<file path="config.mk">
export PLATFORM = asap7
export DESIGN_NAME = jtbubl_romarb
export DESIGN_NICKNAME = d
export VERILOG_FILES = /design/src/rtl/jtbubl_romarb.sv
export SDC_FILE = /design/constraint.sdc
export NUM_CORES = 1
export LEC_CHECK = 0
export BUFFER_PORTS_ARGS = -buffer_cell BUFx3_ASAP7_75t_R
export CAP_MARGIN = 0
export CORE_UTILIZATION = 56
export CORNER = TC
export CTS_CLUSTER_SIZE = 30
export DETAILED_ROUTE_END_ITERATION = 10
export PLACE_DENSITY = 0.82
export SYNTH_ARGS = -nofsm -noshare
export SYNTH_HDL_FRONTEND = slang
export SYNTH_SLANG_ARGS = --single-unit
</file>
<file path="constraint.sdc">
# times in ps, capacitances in fF
create_clock -name clk -period 410 [get_ports clk]
set_input_delay 20.5 -clock clk [delete_from_list [all_inputs] [get_ports clk]]
set_output_delay 20.5 -clock clk [all_outputs]
set_load 0.5 [all_outputs]
</file>
<file path="src/rtl/jtbubl_romarb.sv">
// Arbiter for one 32-bit graphics ROM slot shared by a tile fetcher (A) and an object fetcher (B).
// Each requester keeps a one-word cache, so repeated reads of the same address never reach the ROM.
module jtbubl_romarb #(
  parameter int AW    = 18,
  parameter int DW    = 32,
  parameter int OKDLY = 1,
  parameter int PRIO  = 0
) (
  input  logic          clk,
  input  logic          rst,
  input  logic          a_cs,
  input  logic [AW-1:0] a_addr,
  output logic [DW-1:0] a_data,
  output logic          a_ok,
  input  logic          b_cs,
  input  logic [AW-1:0] b_addr,
  output logic [DW-1:0] b_data,
  output logic          b_ok,
  output logic          rom_cs,
  output logic [AW-1:0] rom_addr,
  input  logic [DW-1:0] rom_data,
  input  logic          rom_ok
);

  typedef enum logic {
    ST_IDLE,
    ST_WAIT
  } state_t;

  localparam logic [1:0] CNT_INIT = 2'(OKDLY);
  localparam logic       RR       = (PRIO == 0);

  state_t        r_state,    w_state_nxt;
  logic [1:0]    r_cnt,      w_cnt_nxt;
  logic          r_gnt_b,    w_gnt_b_nxt;
  logic          r_last_b,   w_last_b_nxt;
  logic          r_rom_cs,   w_rom_cs_nxt;
  logic [AW-1:0] r_rom_addr, w_rom_addr_nxt;
  logic [DW-1:0] r_data_a,   w_data_a_nxt;
  logic [DW-1:0] r_data_b,   w_data_b_nxt;
  logic [AW-1:0] r_addr_a,   w_addr_a_nxt;
  logic [AW-1:0] r_addr_b,   w_addr_b_nxt;
  logic          r_valid_a,  w_valid_a_nxt;
  logic          r_valid_b,  w_valid_b_nxt;

  logic w_ok_a, w_ok_b, w_pend_a, w_pend_b, w_pick_b;

  // The hit test is combinational so ok falls in the very cycle the address moves.
  assign w_ok_a   = a_cs & r_valid_a & (a_addr == r_addr_a);
  assign w_ok_b   = b_cs & r_valid_b & (b_addr == r_addr_b);
  assign w_pend_a = a_cs & ~w_ok_a;
  assign w_pend_b = b_cs & ~w_ok_b;
  assign w_pick_b = w_pend_b & (~w_pend_a | (RR & ~r_last_b));

  assign a_ok     = w_ok_a;
  assign b_ok     = w_ok_b;
  assign a_data   = r_data_a;
  assign b_data   = r_data_b;
  assign rom_cs   = r_rom_cs;
  assign rom_addr = r_rom_addr;

  always_comb begin
    // NOTE: every signal gets its hold value first, so no path through the case leaves one unassigned and no latch is inferred.
    w_state_nxt    = r_state;
    w_cnt_nxt      = r_cnt;
    w_gnt_b_nxt    = r_gnt_b;
    w_last_b_nxt   = r_last_b;
    w_rom_cs_nxt   = r_rom_cs;
    w_rom_addr_nxt = r_rom_addr;
    w_data_a_nxt   = r_data_a;
    w_data_b_nxt   = r_data_b;
    w_addr_a_nxt   = r_addr_a;
    w_addr_b_nxt   = r_addr_b;
    w_valid_a_nxt  = r_valid_a;
    w_valid_b_nxt  = r_valid_b;

    case (r_state)
      ST_IDLE: begin
        w_rom_cs_nxt = 1'b0;
        if (w_pend_a | w_pend_b) begin
          w_gnt_b_nxt    = w_pick_b;
          w_rom_addr_nxt = w_pick_b ? b_addr : a_addr;
          w_rom_cs_nxt   = 1'b1;
          w_cnt_nxt      = CNT_INIT;
          w_state_nxt    = ST_WAIT;
        end
      end
      ST_WAIT: begin
        // rom_addr doubles as the granted address: it never moves while rom_cs is high.
        if (r_cnt != 2'd0) begin
          w_cnt_nxt = r_cnt - 2'd1;
        end else if (rom_ok) begin
          if (r_gnt_b) begin
            w_data_b_nxt  = rom_data;
            w_addr_b_nxt  = r_rom_addr;
            w_valid_b_nxt = 1'b1;
          end else begin
            w_data_a_nxt  = rom_data;
            w_addr_a_nxt  = r_rom_addr;
            w_valid_a_nxt = 1'b1;
          end
          w_last_b_nxt = r_gnt_b;
          w_rom_cs_nxt = 1'b0;
          w_state_nxt  = ST_IDLE;
        end
      end
      default: begin
        w_rom_cs_nxt = 1'b0;
        w_state_nxt  = ST_IDLE;
      end
    endcase
  end

  always_ff @(posedge clk) begin
    // NOTE: non-blocking assignments keep every register sampling the pre-edge values, independent of statement order.
    if (rst) begin
      r_state    <= ST_IDLE;
      r_cnt      <= 2'd0;
      r_gnt_b    <= 1'b0;
      r_last_b   <= 1'b1;
      r_rom_cs   <= 1'b0;
      r_rom_addr <= '0;
      r_data_a   <= '0;
      r_data_b   <= '0;
      r_addr_a   <= '0;
      r_addr_b   <= '0;
      r_valid_a  <= 1'b0;
      r_valid_b  <= 1'b0;
    end else begin
      r_state    <= w_state_nxt;
      r_cnt      <= w_cnt_nxt;
      r_gnt_b    <= w_gnt_b_nxt;
      r_last_b   <= w_last_b_nxt;
      r_rom_cs   <= w_rom_cs_nxt;
      r_rom_addr <= w_rom_addr_nxt;
      r_data_a   <= w_data_a_nxt;
      r_data_b   <= w_data_b_nxt;
      r_addr_a   <= w_addr_a_nxt;
      r_addr_b   <= w_addr_b_nxt;
      r_valid_a  <= w_valid_a_nxt;
      r_valid_b  <= w_valid_b_nxt;
    end
  end

endmodule

</file>
After elaboration in Yosys (flattened, before gate mapping). Index checks and enable logic that the tools add are counted.

Flip-flop bits (word level): 126. Bits of input ports: 73. Logic and storage cells: 53.

Add/subtract/negate cells: 1. Equality and inequality tests: 6. Mux-type cells: 11. Bitwise logic cells: 16. Reduce and logical (&&, ||, !) cells: 7.

Operators with widths (count): $eq 18x18->1 (2); $mux 18 (1); $reduce_and 4->1 (2); $and 1x1->1 (7); $not 1->1 (7); $ne 2x2->1 const B (3); $reduce_and 2->1 (3); $mux 1 (5); $mux 2 (2); $pmux 1 s2 (2); $pmux 2 s2 (1); $reduce_and 3->1 (1); $ne 2x1->1 const B (1); $or 1x1->1 (2); $reduce_bool 2->1 (1); $sub 2x1->2 const B (1).

Longest topological paths before layout.
Depth after elaboration: 8. Mapped depth: 8. Gate-level depth less buffers: 6.

Least setup slack after synthesis. Ideal clock, no wire load.

Path kind: register to register. From: reg r_addr_b[15]. To: reg r_rom_addr[10] (netlist: rom_addr[10]). Arrival: 326.8 ps. Path slack: 76.4 ps. Cell stages (with the launch flop): 9. Path buffers: 2. Cell sequence: DFFHQNx1 > AO22x1 > OR5x1 > OR4x1 > BUFx6f > OA31x2 > BUFx6f > OR3x1 > OA211x2.

Word-level cells in the longest chain between the ends: 6. Elaborated cells on any way between the ends: 8. Classes of those cells: eq/ne (1); mux (1); bitwise (5); reduce/logical (1).

Ends and longest elaborated chain: start: declaration (line 42) `logic [AW-1:0] r_addr_b, w_addr_b_nxt;`; start signal: assignment (line 139) `r_addr_b <= w_addr_b_nxt;`; $eq 18x18->1 * (line 50) `assign w_ok_b = b_cs & r_valid_b & (b_addr == r_addr_b);`; $and 1x1->1 * (line 50); $not 1->1 * (line 52) `assign w_pend_b = b_cs & ~w_ok_b;`; $and 1x1->1 * (line 52); $and 1x1->1 / $or 1x1->1 (equally long branches) (line 53, 80); $mux 18 / $reduce_and 2->1 (equally long branches); end signal: assignment (line 135) `r_rom_addr <= w_rom_addr_nxt;`; end: declaration (line 38) `logic [AW-1:0] r_rom_addr, w_rom_addr_nxt;`.

Mark *: on every way between the ends. The rest lies on a longest branch, timed or not. A chain may end at the register's enable or synchronous reset.

Worst setup path after layout.
From: reg r_state. To: reg r_data_a[29] (netlist: a_data[29]).

Word-level cells in the longest chain between the ends: 1.

Ends and longest elaborated chain: start: declaration (line 33) `state_t r_state, w_state_nxt;`; start signal: assignment (line 130) `r_state <= w_state_nxt;`; $reduce_and 4->1 (no source line); end signal: assignment (line 136) `r_data_a <= w_data_a_nxt;`; end: declaration (line 39) `logic [DW-1:0] r_data_a, w_data_a_nxt;`.

Every way passes these cells.

==> out/results.txt <==
Skew final: 5.42 ps
First-pass GRT wire length: 3.59 mm
Worst-Skew Late Latency: 84 ps
CP Capture Type: flop
Most used DFF post-synth: DFFHQNx1
DRT antenna net count: 0
WL/cell: 2.18 um
# IOs: 158
Vias per cell: 7.57
Clock sink count: 126
FILL cells: 774
Inst Count DP: 918
Setup_tns: 0 ps
Worst Reg-to-Reg Cells: 6
Initial DRT Pass Iterations: 4
Internal Dissipation: 0.761 mW
CTS buffer count: 17
Run status: complete, no violations
Clock root buffer master: BUFx4
Yosys cell types: 34
Psw: 0.269 mW
Max VDD drop: 3.96 mV
Dpl ws: 68.8 ps
Layout Cells excl Fill: 1053
Vert. Die Dim: 15.0 um
Overall Power: 1.03 mW
Most frequent cells in the layout: 168 x BUFx3, 125 x DFFHQNx1, 120 x OA211x2
Dpl cell area: 108 sq um
H-tree depth: 4
Setup CP Type: flop to flop
Slew @ Worst Pin: 181 ps
Setup bufs post-CTS: 0
CTS tree: done
Lkg Pwr: 114 nW
#FFs+latches synth: 126
Core Area: 164 sq um
Mean post-synth cell area: 0.132 sq um
Die Area: 225 sq um
Final Hold Slack: 0.828 ps
Global route overflow: 0
CP Max Fanout: 26
Mapped cell area: 94.5 sq um
FMAX: 2870 MHz
Clock Path Buffers: 2
Hpwl dp: 1.59 mm
Final hold vios: 0
Die width: 15.0 um
Synth async-reset ratio: 0
Initial Utilization: 0.574
Layout Nets: 1019
Hold path cells: 5
Routed WL: 2.29 mm
Crit path required time: 480 ps
HP Class: input pin to flop
Fraction of layout cells with a size suffix above 1: 0.548
Starting DRC count in detailed routing: 223
Yosys warning count: 1
GPL Wtd Cong: 0.569
Final setup vio count: 0
Clock power frac: 0.410
Clock transition time at the flip-flop clock pins of the worst setup and hold paths: 15 ps
Sequential share of the synthesized area: 0.389
Area Growth Syn to Fin: 28.7%
Gate power share: 0.193
Largest net degree at the start of global routing: 66
Max-Cap Viols: 0
Power per cell area: 8470 nW/um^2
Max-slew violations: 0
Design Area, Final: 122 sq um
Drt drc: 0
Crit start category: flop
GRT Overall Usage: 0.123
Relative slew slack: 0.435
Crit path DAT: 418 ps
Vias in the first global route: 7217
PnR worst setup slack: 61.7 ps
DR vias: 7966
Port bufs: 157
Synthesized Nets: 788
Crit share post-route: 0.849
Commonest non-fill, non-tap cell in the layout: BUFx3
Post-layout min period: 348 ps
Net Sw Frac: 0.261
Post-layout util: 0.739
Sequential share of power: 0.397
RSZ-0062 raised after global routing: false
N_diodes: 0
Mapped Cells: 715
Rows: 47
critical path, stage by stage (launching register included):
cell      delay, ps
DFFHQNx1         80
INVx1            21
AND4x1           25
NAND2x1          73
BUFx3            64
OA211x2          40
BUFx2            19
layer usage:
layer  global-route usage  part of all wire  wire, um  vias up
M7                      0                 0         0        -
M6                      0                 0         0        0
M5                 0.0384             0.041        94        0
M4                 0.0388              0.14       323      117
M3                  0.231              0.47      1070      676
M2                  0.292              0.35       801     4168
M1                      -                 -         -     3005
final timing paths:
kind                                    to     from  slack (ps)
worst max-delay path            a_data[29]  r_state          62
worst min-delay path               r_gnt_b      rst         0.8
worst max register to register  a_data[29]  r_state          62
worst min register to register      rom_cs   rom_cs          60
cells in the mapped netlist, drive strengths merged (2+ instances only):
| library cell | instances | area (sq um) |
|---|---|---|
| AND3 | 3 | 0.262 |
| XOR2 | 13 | 2.08 |
| AOI21 | 2 | 0.233 |
| AO221 | 21 | 3.06 |
| OA211 | 120 | 14.0 |
| AOI211 | 3 | 0.525 |
| OR4 | 8 | 0.816 |
| INV | 95 | 4.16 |
| XNOR2 | 10 | 1.62 |
| NAND2 | 44 | 3.85 |
| AND4 | 5 | 0.510 |
| AO22 | 5 | 0.656 |
| OR2 | 3 | 0.262 |
| BUF | 61 | 4.67 |
| DFFHQN | 126 | 36.7 |
| OA21 | 19 | 1.94 |
| OR5 | 6 | 0.700 |
| NOR3 | 2 | 0.321 |
| OA31 | 20 | 4.37 |
| OR3 | 53 | 4.64 |
| AND2 | 32 | 2.80 |
| NOR2 | 15 | 1.31 |
| OAI22 | 3 | 0.437 |
| AO21 | 39 | 3.41 |
| AND5 | 2 | 0.233 |
power groups by stage:
| stage | Combinational (mW) | Sequential (mW) | Clock, mW |
|---|---|---|---|
| floorplan | 0.126 | 0.418 | 0 |
| global placement | 0.177 | 0.420 | 0 |
| detailed placement | 0.179 | 0.420 | 0 |
| CTS | 0.195 | 0.409 | 0.423 |
| global route | 0.207 | 0.409 | 0.434 |
| finish | 0.198 | 0.409 | 0.422 |
flip-flops by register name (all words and copies together) (netlist names):
| name | count |
|---|---|
| a_data | 32 |
| b_data | 32 |
| r_addr_a | 18 |
| r_addr_b | 18 |
| r_cnt | 2 |
| r_gnt_b | 1 |
| r_last_b | 1 |
| r_state | 1 |
| r_valid_a | 1 |
| r_valid_b | 1 |
| rom_addr | 18 |
| rom_cs | 1 |
logic make-up after synthesis:
family                    count (synthesis)  share of synthesized area
and+or+nand+nor                         174                      0.168
xor gates and xnor gates                 23                     0.0392
AOI/OAI and AO/OA                       236                      0.311
buffers and inverters                   156                     0.0934
DFF                                     126                      0.389
timing repair:
action                                 CTS  global route
endpoints found under the hold margin   85            13
resized for setup                        0             0
hold buffers                            92            11
layout make-up:
type / instances / area [sq um] / area share
multi-input combinational: 433 / 48.9 / 0.402
clock buffer: 22 / 4.68 / 0.0385
timing repair buffer: 273 / 22.5 / 0.185
sequential: 126 / 36.8 / 0.302
tap: 94 / 2.74 / 0.0225
clock inverter: 10 / 1.85 / 0.0152
inverter: 95 / 4.17 / 0.0343
(Power assumes the default switching activity.)
